===== config.mk =====
export PLATFORM = asap7
export DESIGN_NAME = checkpoint_recovery_flat
export DESIGN_NICKNAME = d
export VERILOG_FILES = /design/src/rtl/checkpoint_recovery_if.sv /design/src/rtl/checkpoint_recovery.sv /design/src/flat_wrapper.sv
export SDC_FILE = /design/constraint.sdc
export NUM_CORES = 1
export LEC_CHECK = 0
export BUFFER_PORTS_ARGS = -buffer_cell BUFx4_ASAP7_75t_R
export CAP_MARGIN = 20
export CORE_AREA = 1 1 23.5 23.7
export CORNER = BC
export DETAILED_ROUTE_END_ITERATION = 7
export DIE_AREA = 0 0 24.5 24.7
export GPL_ROUTABILITY_DRIVEN = 0
export GPL_TIMING_DRIVEN = 0
export HOLD_SLACK_MARGIN = 12.0
export SKIP_CTS_REPAIR_TIMING = 1
export SYNTH_ARGS = -nofsm -noshare
export SYNTH_HDL_FRONTEND = slang
export SYNTH_SLANG_ARGS = --single-unit
export TNS_END_PERCENT = 50

===== constraint.sdc =====
# times in ps, capacitances in fF
create_clock -name clk -period 190 [get_ports clk]
set_input_delay 28.5 -clock clk [delete_from_list [all_inputs] [get_ports clk]]
set_output_delay 28.5 -clock clk [all_outputs]
set_load 3 [all_outputs]

===== src/rtl/checkpoint_recovery_if.sv =====
// Recovery request, checkpoint read and restore-write bundle between branch unit, checkpoint buffer and RAT/BP.
// Handshake: a request transfers on a rising edge where bru_recover_valid & bru_recover_ready; the requester holds valid and cpid stable until then.
interface checkpoint_recovery_if #(
  parameter int CPID_W      = 5,
  parameter int PHY_REG_NUM = 64,
  parameter int CHUNK_W     = 16,
  parameter int GHR_W       = 16,
  parameter int LHR_W       = 16
);
  localparam int NCHUNK = PHY_REG_NUM / CHUNK_W;
  localparam int IDX_W  = (NCHUNK > 1) ? $clog2(NCHUNK) : 1;

  logic                   bru_recover_valid;
  logic [CPID_W-1:0]      bru_recover_cpid;
  logic                   bru_recover_ready;
  logic [CPID_W-1:0]      exbru_cpbuf_id;
  logic [PHY_REG_NUM-1:0] cpbuf_valid;
  logic [PHY_REG_NUM-1:0] cpbuf_visible;
  logic [GHR_W-1:0]       cpbuf_ghr;
  logic [LHR_W-1:0]       cpbuf_lhr;
  logic                   commit_flush;
  logic                   rat_restore_we;
  logic [IDX_W-1:0]       rat_restore_idx;
  logic [CHUNK_W-1:0]     rat_restore_valid;
  logic [CHUNK_W-1:0]     rat_restore_visible;
  logic                   bp_restore_we;
  logic [GHR_W-1:0]       bp_restore_ghr;
  logic [LHR_W-1:0]       bp_restore_lhr;
  logic                   frontend_flush;
  logic                   recover_done;
  logic [1:0]             dbg_state;

  modport slave (
    input  bru_recover_valid, bru_recover_cpid, cpbuf_valid, cpbuf_visible,
           cpbuf_ghr, cpbuf_lhr, commit_flush,
    output bru_recover_ready, exbru_cpbuf_id, rat_restore_we, rat_restore_idx,
           rat_restore_valid, rat_restore_visible, bp_restore_we, bp_restore_ghr,
           bp_restore_lhr, frontend_flush, recover_done, dbg_state
  );

  modport master (
    output bru_recover_valid, bru_recover_cpid, cpbuf_valid, cpbuf_visible,
           cpbuf_ghr, cpbuf_lhr, commit_flush,
    input  bru_recover_ready, exbru_cpbuf_id, rat_restore_we, rat_restore_idx,
           rat_restore_valid, rat_restore_visible, bp_restore_we, bp_restore_ghr,
           bp_restore_lhr, frontend_flush, recover_done, dbg_state
  );
endinterface


===== src/rtl/checkpoint_recovery.sv =====
// Branch-mispredict recovery sequencer: snapshots a checkpoint, replays RAT bitmaps slice by slice, then history.
// Optional perf counters are enabled by defining CHECKPOINT_RECOVERY_PERF_EN.
module checkpoint_recovery #(
  parameter int CPID_W      = 5,
  parameter int PHY_REG_NUM = 64,
  parameter int CHUNK_W     = 16,
  parameter int GHR_W       = 16,
  parameter int LHR_W       = 16
) (
  input  logic                         clk,
  input  logic                         rst,
  checkpoint_recovery_if.slave         rif
`ifdef CHECKPOINT_RECOVERY_PERF_EN
  ,
  output logic [31:0]                  perf_recover_cnt,
  output logic [31:0]                  perf_busy_cycles
`endif
);
  localparam int NCHUNK = PHY_REG_NUM / CHUNK_W;
  localparam int IDX_W  = (NCHUNK > 1) ? $clog2(NCHUNK) : 1;
  localparam logic [IDX_W-1:0] LAST_IDX = IDX_W'(NCHUNK - 1);

  localparam logic [1:0] S_IDLE    = 2'd0;
  localparam logic [1:0] S_RESTORE = 2'd1;
  localparam logic [1:0] S_DONE    = 2'd2;

  logic [1:0]             state;
  logic [IDX_W-1:0]       cnt;
  logic [PHY_REG_NUM-1:0] snap_valid;
  logic [PHY_REG_NUM-1:0] snap_visible;
  logic [GHR_W-1:0]       snap_ghr;
  logic [LHR_W-1:0]       snap_lhr;
  logic                   flush_q;
  logic                   accept;
  logic                   restoring;

  assign accept    = (state == S_IDLE) && rif.bru_recover_valid && !rif.commit_flush;
  // A commit flush wins over any restore write issued in the same cycle.
  assign restoring = (state == S_RESTORE) && !rif.commit_flush;

  always_comb begin
    rif.bru_recover_ready   = (state == S_IDLE);
    rif.exbru_cpbuf_id      = ((state == S_IDLE) && rif.bru_recover_valid) ?
                              rif.bru_recover_cpid : '1;
    rif.rat_restore_we      = restoring;
    rif.rat_restore_idx     = cnt;
    rif.rat_restore_valid   = snap_valid[int'(cnt) * CHUNK_W +: CHUNK_W];
    rif.rat_restore_visible = snap_visible[int'(cnt) * CHUNK_W +: CHUNK_W];
    rif.bp_restore_we       = restoring && (cnt == LAST_IDX);
    rif.bp_restore_ghr      = snap_ghr;
    rif.bp_restore_lhr      = snap_lhr;
    rif.frontend_flush      = flush_q;
    rif.recover_done        = (state == S_DONE) && !rif.commit_flush;
    rif.dbg_state           = state;
  end

  always_ff @(posedge clk or negedge rst) begin
    if (!rst) begin
      state        <= S_IDLE;
      cnt          <= '0;
      snap_valid   <= '0;
      snap_visible <= '0;
      snap_ghr     <= '0;
      snap_lhr     <= '0;
      flush_q      <= 1'b0;
    end else begin
      case (state)
        S_IDLE: begin
          if (accept) begin
            snap_valid   <= rif.cpbuf_valid;
            snap_visible <= rif.cpbuf_visible;
            snap_ghr     <= rif.cpbuf_ghr;
            snap_lhr     <= rif.cpbuf_lhr;
            cnt          <= '0;
            flush_q      <= 1'b1;
            state        <= S_RESTORE;
          end
        end
        S_RESTORE: begin
          if (rif.commit_flush) begin
            flush_q <= 1'b0;
            state   <= S_IDLE;
          end else if (cnt == LAST_IDX) begin
            state <= S_DONE;
          end else begin
            cnt <= cnt + 1'b1;
          end
        end
        S_DONE: begin
          flush_q <= 1'b0;
          state   <= S_IDLE;
        end
        default: begin
          flush_q <= 1'b0;
          state   <= S_IDLE;
        end
      endcase
    end
  end

`ifdef CHECKPOINT_RECOVERY_PERF_EN
  always_ff @(posedge clk or negedge rst) begin
    if (!rst) begin
      perf_recover_cnt <= '0;
      perf_busy_cycles <= '0;
    end else begin
      if (rif.recover_done && (perf_recover_cnt != 32'hFFFF_FFFF))
        perf_recover_cnt <= perf_recover_cnt + 32'd1;
      if ((state != S_IDLE) && (perf_busy_cycles != 32'hFFFF_FFFF))
        perf_busy_cycles <= perf_busy_cycles + 32'd1;
    end
  end
`endif
endmodule


===== src/flat_wrapper.sv =====
// flat-port wrapper written by rule: the top's interface ports become plain ports
module checkpoint_recovery_flat 
#(
  parameter int CPID_W      = 5,
  parameter int PHY_REG_NUM = 64,
  parameter int CHUNK_W     = 16,
  parameter int GHR_W       = 16,
  parameter int LHR_W       = 16
)
  (clk, rst, rif_bru_recover_valid, rif_bru_recover_cpid, rif_cpbuf_valid, rif_cpbuf_visible, rif_cpbuf_ghr, rif_cpbuf_lhr, rif_commit_flush, rif_bru_recover_ready, rif_exbru_cpbuf_id, rif_rat_restore_we, rif_rat_restore_idx, rif_rat_restore_valid, rif_rat_restore_visible, rif_bp_restore_we, rif_bp_restore_ghr, rif_bp_restore_lhr, rif_frontend_flush, rif_recover_done, rif_dbg_state);
  checkpoint_recovery_if #(.CPID_W(CPID_W), .PHY_REG_NUM(PHY_REG_NUM), .CHUNK_W(CHUNK_W), .GHR_W(GHR_W), .LHR_W(LHR_W)) rif_i ();
  input  logic clk;
  input  logic rst;
  input wire logic [$bits(rif_i.bru_recover_valid)-1:0] rif_bru_recover_valid;
  input wire logic [$bits(rif_i.bru_recover_cpid)-1:0] rif_bru_recover_cpid;
  input wire logic [$bits(rif_i.cpbuf_valid)-1:0] rif_cpbuf_valid;
  input wire logic [$bits(rif_i.cpbuf_visible)-1:0] rif_cpbuf_visible;
  input wire logic [$bits(rif_i.cpbuf_ghr)-1:0] rif_cpbuf_ghr;
  input wire logic [$bits(rif_i.cpbuf_lhr)-1:0] rif_cpbuf_lhr;
  input wire logic [$bits(rif_i.commit_flush)-1:0] rif_commit_flush;
  output wire logic [$bits(rif_i.bru_recover_ready)-1:0] rif_bru_recover_ready;
  output wire logic [$bits(rif_i.exbru_cpbuf_id)-1:0] rif_exbru_cpbuf_id;
  output wire logic [$bits(rif_i.rat_restore_we)-1:0] rif_rat_restore_we;
  output wire logic [$bits(rif_i.rat_restore_idx)-1:0] rif_rat_restore_idx;
  output wire logic [$bits(rif_i.rat_restore_valid)-1:0] rif_rat_restore_valid;
  output wire logic [$bits(rif_i.rat_restore_visible)-1:0] rif_rat_restore_visible;
  output wire logic [$bits(rif_i.bp_restore_we)-1:0] rif_bp_restore_we;
  output wire logic [$bits(rif_i.bp_restore_ghr)-1:0] rif_bp_restore_ghr;
  output wire logic [$bits(rif_i.bp_restore_lhr)-1:0] rif_bp_restore_lhr;
  output wire logic [$bits(rif_i.frontend_flush)-1:0] rif_frontend_flush;
  output wire logic [$bits(rif_i.recover_done)-1:0] rif_recover_done;
  output wire logic [$bits(rif_i.dbg_state)-1:0] rif_dbg_state;
  assign rif_i.bru_recover_valid = rif_bru_recover_valid;
  assign rif_i.bru_recover_cpid = rif_bru_recover_cpid;
  assign rif_i.cpbuf_valid = rif_cpbuf_valid;
  assign rif_i.cpbuf_visible = rif_cpbuf_visible;
  assign rif_i.cpbuf_ghr = rif_cpbuf_ghr;
  assign rif_i.cpbuf_lhr = rif_cpbuf_lhr;
  assign rif_i.commit_flush = rif_commit_flush;
  assign rif_bru_recover_ready = rif_i.bru_recover_ready;
  assign rif_exbru_cpbuf_id = rif_i.exbru_cpbuf_id;
  assign rif_rat_restore_we = rif_i.rat_restore_we;
  assign rif_rat_restore_idx = rif_i.rat_restore_idx;
  assign rif_rat_restore_valid = rif_i.rat_restore_valid;
  assign rif_rat_restore_visible = rif_i.rat_restore_visible;
  assign rif_bp_restore_we = rif_i.bp_restore_we;
  assign rif_bp_restore_ghr = rif_i.bp_restore_ghr;
  assign rif_bp_restore_lhr = rif_i.bp_restore_lhr;
  assign rif_frontend_flush = rif_i.frontend_flush;
  assign rif_recover_done = rif_i.recover_done;
  assign rif_dbg_state = rif_i.dbg_state;
  checkpoint_recovery #(.CPID_W(CPID_W), .PHY_REG_NUM(PHY_REG_NUM), .CHUNK_W(CHUNK_W), .GHR_W(GHR_W), .LHR_W(LHR_W)) u_core (.clk(clk), .rst(rst), .rif(rif_i));
endmodule

==> results of run 1 <==
## synth_stat cells
cell and n:
OA211x2 33, NAND2x1 33, TIEHIx1 1, OA21x2 162
NAND3x2 1, BUFx2 44, AND3x1 3, OR2x2 5
AND2x2 2, INVx1 167, DFFASRHQNx1 165, AO221x1 1
AOI22x1 1, AO21x1 64, NOR2x2 1, NOR2x1 36
BUFx6f 11, BUFx3 22, OR3x1 162, OA22x2 1
## worst reg2reg max path, stage by stage (launching register included)
cell         delay (ps)
DFFASRHQNx1          42
BUFx6f               19
NAND3x2              18
BUFx6f               17
BUFx3                14
BUFx6f               15
BUFx6f               19
OR3x1                15
OA21x2               17
## per-layer routing
metal / GRT usage / vias to the layer above / routed length, um
M2: 0.182 / 6199 / 1590
M3: 0.139 / 727 / 1860
M4: 0.0306 / 146 / 422
M5: 0.0303 / 0 / 176
M1: - / 4256 / -
M6: 0 / 0 / 0
M7: 0 / - / 0
## cells by family (layout without fill, tap and decap cells)
group | after synthesis | count (layout) | synth area share
AOI/OAI and AO/OA | 262 | 262 | 0.212
buffers and inverters | 244 | 815 | 0.113
and+or+nand+nor | 243 | 243 | 0.173
DFF | 165 | 165 | 0.502
other | 1 | 165 | 0.000351
## state kept, by name, summed over array words and instances, names as in the netlist
name	cells
u_core.rif.frontend_flush	1
u_core.rif.bp_restore_lhr	16
u_core.rif.rat_restore_idx	2
u_core.snap_valid	64
u_core.snap_visible	64
u_core.rif.bp_restore_ghr	16
u_core.rif.dbg_state	2
## where the power goes
part	switching, mW	total [mW]	leakage [nW]	internal, mW
logic	1.38	3.05	80.7	1.67
registers	0.161	1.83	20.3	1.67
clock network	0.580	1.55	6.70	0.971
total	2.12	6.44	108	4.32
## area by class of cell
| cell class | instances | area [um2] |
|---|---|---|
| plain buffers | 76 | 8.81 |
| repair buffers | 542 | 48.3 |
| flip-flops and latches | 165 | 62.5 |
| well taps | 166 | 4.84 |
| clock buffers | 24 | 6.40 |
| inverters | 167 | 7.45 |
| fillers | 2399 | 309 |
| clock inverters | 6 | 0.496 |
| multi-input cells | 505 | 48.6 |
| tie cells | 165 | 7.22 |
## final timing paths
kind / start / end / cells past startpoint
worst max register to register: u_core.rif.dbg_state[0] / u_core.snap_visible[14] / 8
min in group asynchronous: rst / u_core.snap_visible[5] / 5
worst min-delay path: rif_cpbuf_valid[36] / u_core.snap_valid[36] / 4
worst max-delay path: u_core.rif.rat_restore_idx[0] / rif_rat_restore_valid[14] / 6
worst min register to register: u_core.snap_valid[10] / u_core.snap_valid[10] / 2
max in group asynchronous: rst / u_core.snap_valid[45] / 5
==> flow_summary.json, run 1 <==
{
  "outcome": "finished, violations left",
  "instances_no_fill": 1816,
  "core_area_um2": 503,
  "die_w_um": 24.5,
  "drive_above_1_share": 0.525,
  "grt_pass1_wl_um": 5560,
  "vdd_drop_max_v": 0.00811,
  "dpl.hpwl_um": 2910,
  "cts_buffer_depth": 2,
  "cts_sinks": 165,
  "die_h_um": 24.7,
  "row_count": 83,
  "ys_seq_area_frac": 0.502,
  "insertion_delay_ps": 60,
  "synth.area.top_cells": "DFFASRHQNx1 (50%), OA21x2 (13%), OR3x1 (11%)",
  "synth_top_area_cell": "DFFASRHQNx1",
  "syn_area_per_cell_um2": 0.136,
  "slew_violations": 0,
  "cp_slowest_cell": "DFFASRHQNx1",
  "first_pass_iters": 4,
  "final_common_cell": "BUFx2",
  "dieArea_um2": 605,
  "yosysWarnings": 1,
  "cts_root_buffer": "BUFx8",
  "slew_headroom": 0.353,
  "via_count": 11300,
  "setup_viol": 62,
  "syn2layout_area_growth_pct": 56.3,
  "initial_core_util": 0.247,
  "path_common_cell": "BUFx12f",
  "postSynthCellCount": 915,
  "diodes": 0,
  "worst_slack_ps": -61.3,
  "finalHoldViolCount": 0,
  "worstPathArrival_ps": 223,
  "worst_hold_path_type": "in2reg",
  "drc_errors": 0,
  "grt_pass1_vias": 9337,
  "crit_chain": "BUFx6f > BUFx12f > BUFx12f > OA211x2 > AO21x1 > BUFx4",
  "cts_tree": "built",
  "grt_max_degree": 68,
  "final_area_um2": 195,
  "io_buffer_count": 245,
  "crit_fanout": 10,
  "critical_path.max_stage_delay_ps": 41,
  "yosys.cell_types.count": 20,
  "worstPathRequired_ps": 162,
  "htreeDepth": 4,
  "cts_made_buffers": 17,
  "whs_ps": 12.9,
  "grt-ovfl-total": 0,
  "critPathBufInv": 4,
  "fin_worst_skew_ps": 4.97,
  "grt.total_usage": 0.0771,
  "power_density_nw_per_um2": 33100,
  "drtIter0Drc": 259,
  "ys_ff_latch": 165,
  "endpoint_kind": "output pin",
  "fin_crit_sh": 1.32,
  "postPlaceCellArea_um2": 162,
  "worst-r2r-setup-slack_ps": -3,
  "syn_area_um2": 125,
  "drt-total-wl_um": 4050,
  "num-nets-final": 1808,
  "cap_violations": 0,
  "wl_per_cell_um": 2.23,
  "min_period_ps": 251,
  "final_util": 0.387,
  "setup_tns_ps": -2050,
  "pin_count": 247,
  "criticalPathCategory": "reg2out",
  "rsz0062_at_grt": "true",
  "pre_cts_ws_ps": -24.2,
  "p_leak_nw": 108,
  "dpl.cell_count": 1492,
  "layout_common_cells": "BUFx2 (304), BUFx4 (227), DFFASRHQNx1 (165), TIEHIx1 (165), INVx1 (163)",
  "avgViaCountPerCell": 6.24,
  "ant_nets": 0,
  "worst_pin_slew_ps": 207,
  "cp-start-kind": "flip-flop",
  "fmax_mhz": 3980,
  "violations": "negative setup slack",
  "p_total_mw": 6.44,
  "cts.clk_slew.worst_paths_ps": 12,
  "synth.top_cell.area_share": 0.502,
  "path_delay_family": "buffers and inverters"
}
No activity file was read; power rests on OpenSTA's default activity.
==> run 2, diff against run 1 <==
- CORE_AREA: 1 1 23.5 23.7 -> 2.5 2.5 25 25.2
- DIE_AREA: 0 0 24.5 24.7 -> 0 0 27.5 27.7
- RECOVER_POWER: not set -> 100
- SKIP_LAST_GASP: not set -> 1
==> flow_summary.json, run 2 (same netlist as run 1, synthesis figures left out) <==
{
  "dr_wl_m3_um": 2000,
  "wl_m4_um": 564,
  "cts_made_buffers": 17,
  "r2r-start": "u_core.rif.dbg_state[0]",
  "fin_crit_sh": 1.32,
  "cts_buffer_depth": 2,
  "core_area_um2": 502,
  "endpoint_kind": "output pin",
  "setup_viol": 172,
  "worst_pin_slew_ps": 297,
  "row_count": 83,
  "drc_errors": 0,
  "drtIter0Drc": 201,
  "initial_core_util": 0.248,
  "pre_cts_ws_ps": -27.0,
  "htreeDepth": 4,
  "insertion_delay_ps": 60,
  "via_count": 11300,
  "instances_no_fill": 1783,
  "worstPathRequired_ps": 162,
  "drt-total-wl_um": 4540,
  "io_buffer_count": 245,
  "cap_violations": 0,
  "min_from": "rif_cpbuf_valid[18]",
  "cts.clk_slew.worst_paths_ps": 11,
  "diodes": 0,
  "grt.total_usage": 0.0653,
  "grt-ovfl-total": 0,
  "vdd_drop_max_v": 0.00977,
  "wl_m2_um": 1750,
  "dpl.cell_count": 1492,
  "pin_count": 247,
  "cts_tree": "built",
  "cts_root_buffer": "BUFx8",
  "fmax_mhz": 4000,
  "die_w_um": 27.5,
  "worstPathArrival_ps": 222,
  "min_period_ps": 250,
  "worst_slack_ps": -60.1,
  "cp-start-kind": "flip-flop",
  "n_fill_cell": 2396,
  "final_common_cell": "BUFx2",
  "layout_common_cells": "BUFx2 (262), BUFx4 (225), INVx1 (165), DFFASRHQNx1 (165), TIEHIx1 (165)",
  "final_util": 0.383,
  "dieArea_um2": 762,
  "num-nets-final": 1773,
  "cp-startpoint": "u_core.rif.rat_restore_idx[0]",
  "criticalPathCategory": "reg2out",
  "rsz0062_at_grt": "true",
  "cts_sinks": 165,
  "die_h_um": 27.7,
  "violations": "negative setup slack",
  "power_density_nw_per_um2": 33700,
  "grt_max_degree": 66,
  "outcome": "finished, violations left",
  "dpl.hpwl_um": 3310,
  "slew_violations": 0,
  "worst_hold_path_type": "in2reg",
  "ant_nets": 0,
  "fin_worst_skew_ps": 4.02,
  "grt_pass1_wl_um": 5930,
  "avgViaCountPerCell": 6.35,
  "grt_pass1_vias": 9200,
  "largestRegisters": "u_core.snap_valid x64, u_core.snap_visible x64",
  "first_pass_iters": 4,
  "finalHoldViolCount": 0,
  "p_leak_nw": 107,
  "syn2layout_area_growth_pct": 54.5,
  "slew_headroom": 0.0733,
  "wl_per_cell_um": 2.54,
  "drive_above_1_share": 0.509,
  "crit_fanout": 10
}
run 2: cell count changes in the layout (fill, tap and decap cells not counted), sizes merged:
cell  before  now
BUF      642  606
INV      173  176
run 2: routing by layer:
layer | part of all wire | up-vias | track usage
M3 | 0.44 | 724 | 0.111
M5 | 0.049 | 0 | 0.0320
M2 | 0.38 | 6277 | 0.136
M1 | - | 4188 | -
M6 | 0 | 0 | 0
M7 | 0 | - | 0
M4 | 0.12 | 134 | 0.0458
run 2: where the power goes:
part	switching (mW)	total (mW)	leakage, nW	internal (mW)
Sequential	0.155	1.83	20.3	1.67
Combinational	1.41	3.09	79.4	1.68
Clock	0.607	1.57	6.84	0.966
run 2: cell type report:
| class | instances | area [um2] | area share |
|---|---|---|---|
| buffer | 76 | 9.29 | 0.0483 |
| clock buffer | 23 | 6.31 | 0.0328 |
| clock inverter | 9 | 0.787 | 0.00409 |
| inverter | 167 | 7.42 | 0.0386 |
| multi-input combinational | 505 | 48.1 | 0.250 |
| sequential | 165 | 62.5 | 0.325 |
| tap | 166 | 4.84 | 0.0251 |
| tie | 165 | 7.22 | 0.0375 |
| timing repair buffer | 507 | 46.0 | 0.239 |
run 2: path summary, 6_finish.rpt:
check                                                end  slack [ps]  depth (start not counted)
min                                u_core.snap_valid[18]          14                          4
max in group asynchronous          u_core.snap_valid[33]          56                          5
min reg2reg                u_core.rif.bp_restore_lhr[13]          49                          2
max                           rif_rat_restore_visible[9]         -60                          6
min in group asynchronous   u_core.rif.bp_restore_lhr[7]          42                          5
max reg2reg                        u_core.snap_valid[35]         -11                          8
run 2: per-stage QoR:
| stage | power [mW] | instance area (um2) | TNS [ps] | hold WS, ps |
|---|---|---|---|---|
| floorplan | 3.62 | 132 | 0 | 11.6 |
| global placement | 4.56 | 162 | -686 | 48.4 |
| detailed placement | 4.57 | 162 | -693 | 46.9 |
| CTS | 6.15 | 169 | -3324 | -18.9 |
| global route | 6.70 | 192 | -4014 | 11.4 |
| finish | 6.49 | 192 | -2626 | 13.9 |
run 2: critical path, cell delays in order (launching register included):
cell and delay [ps]:
DFFASRHQNx1 41, BUFx6f 19, BUFx6f 17, BUFx6f 16
OA211x2 23, AO21x1 19, BUFx4 21
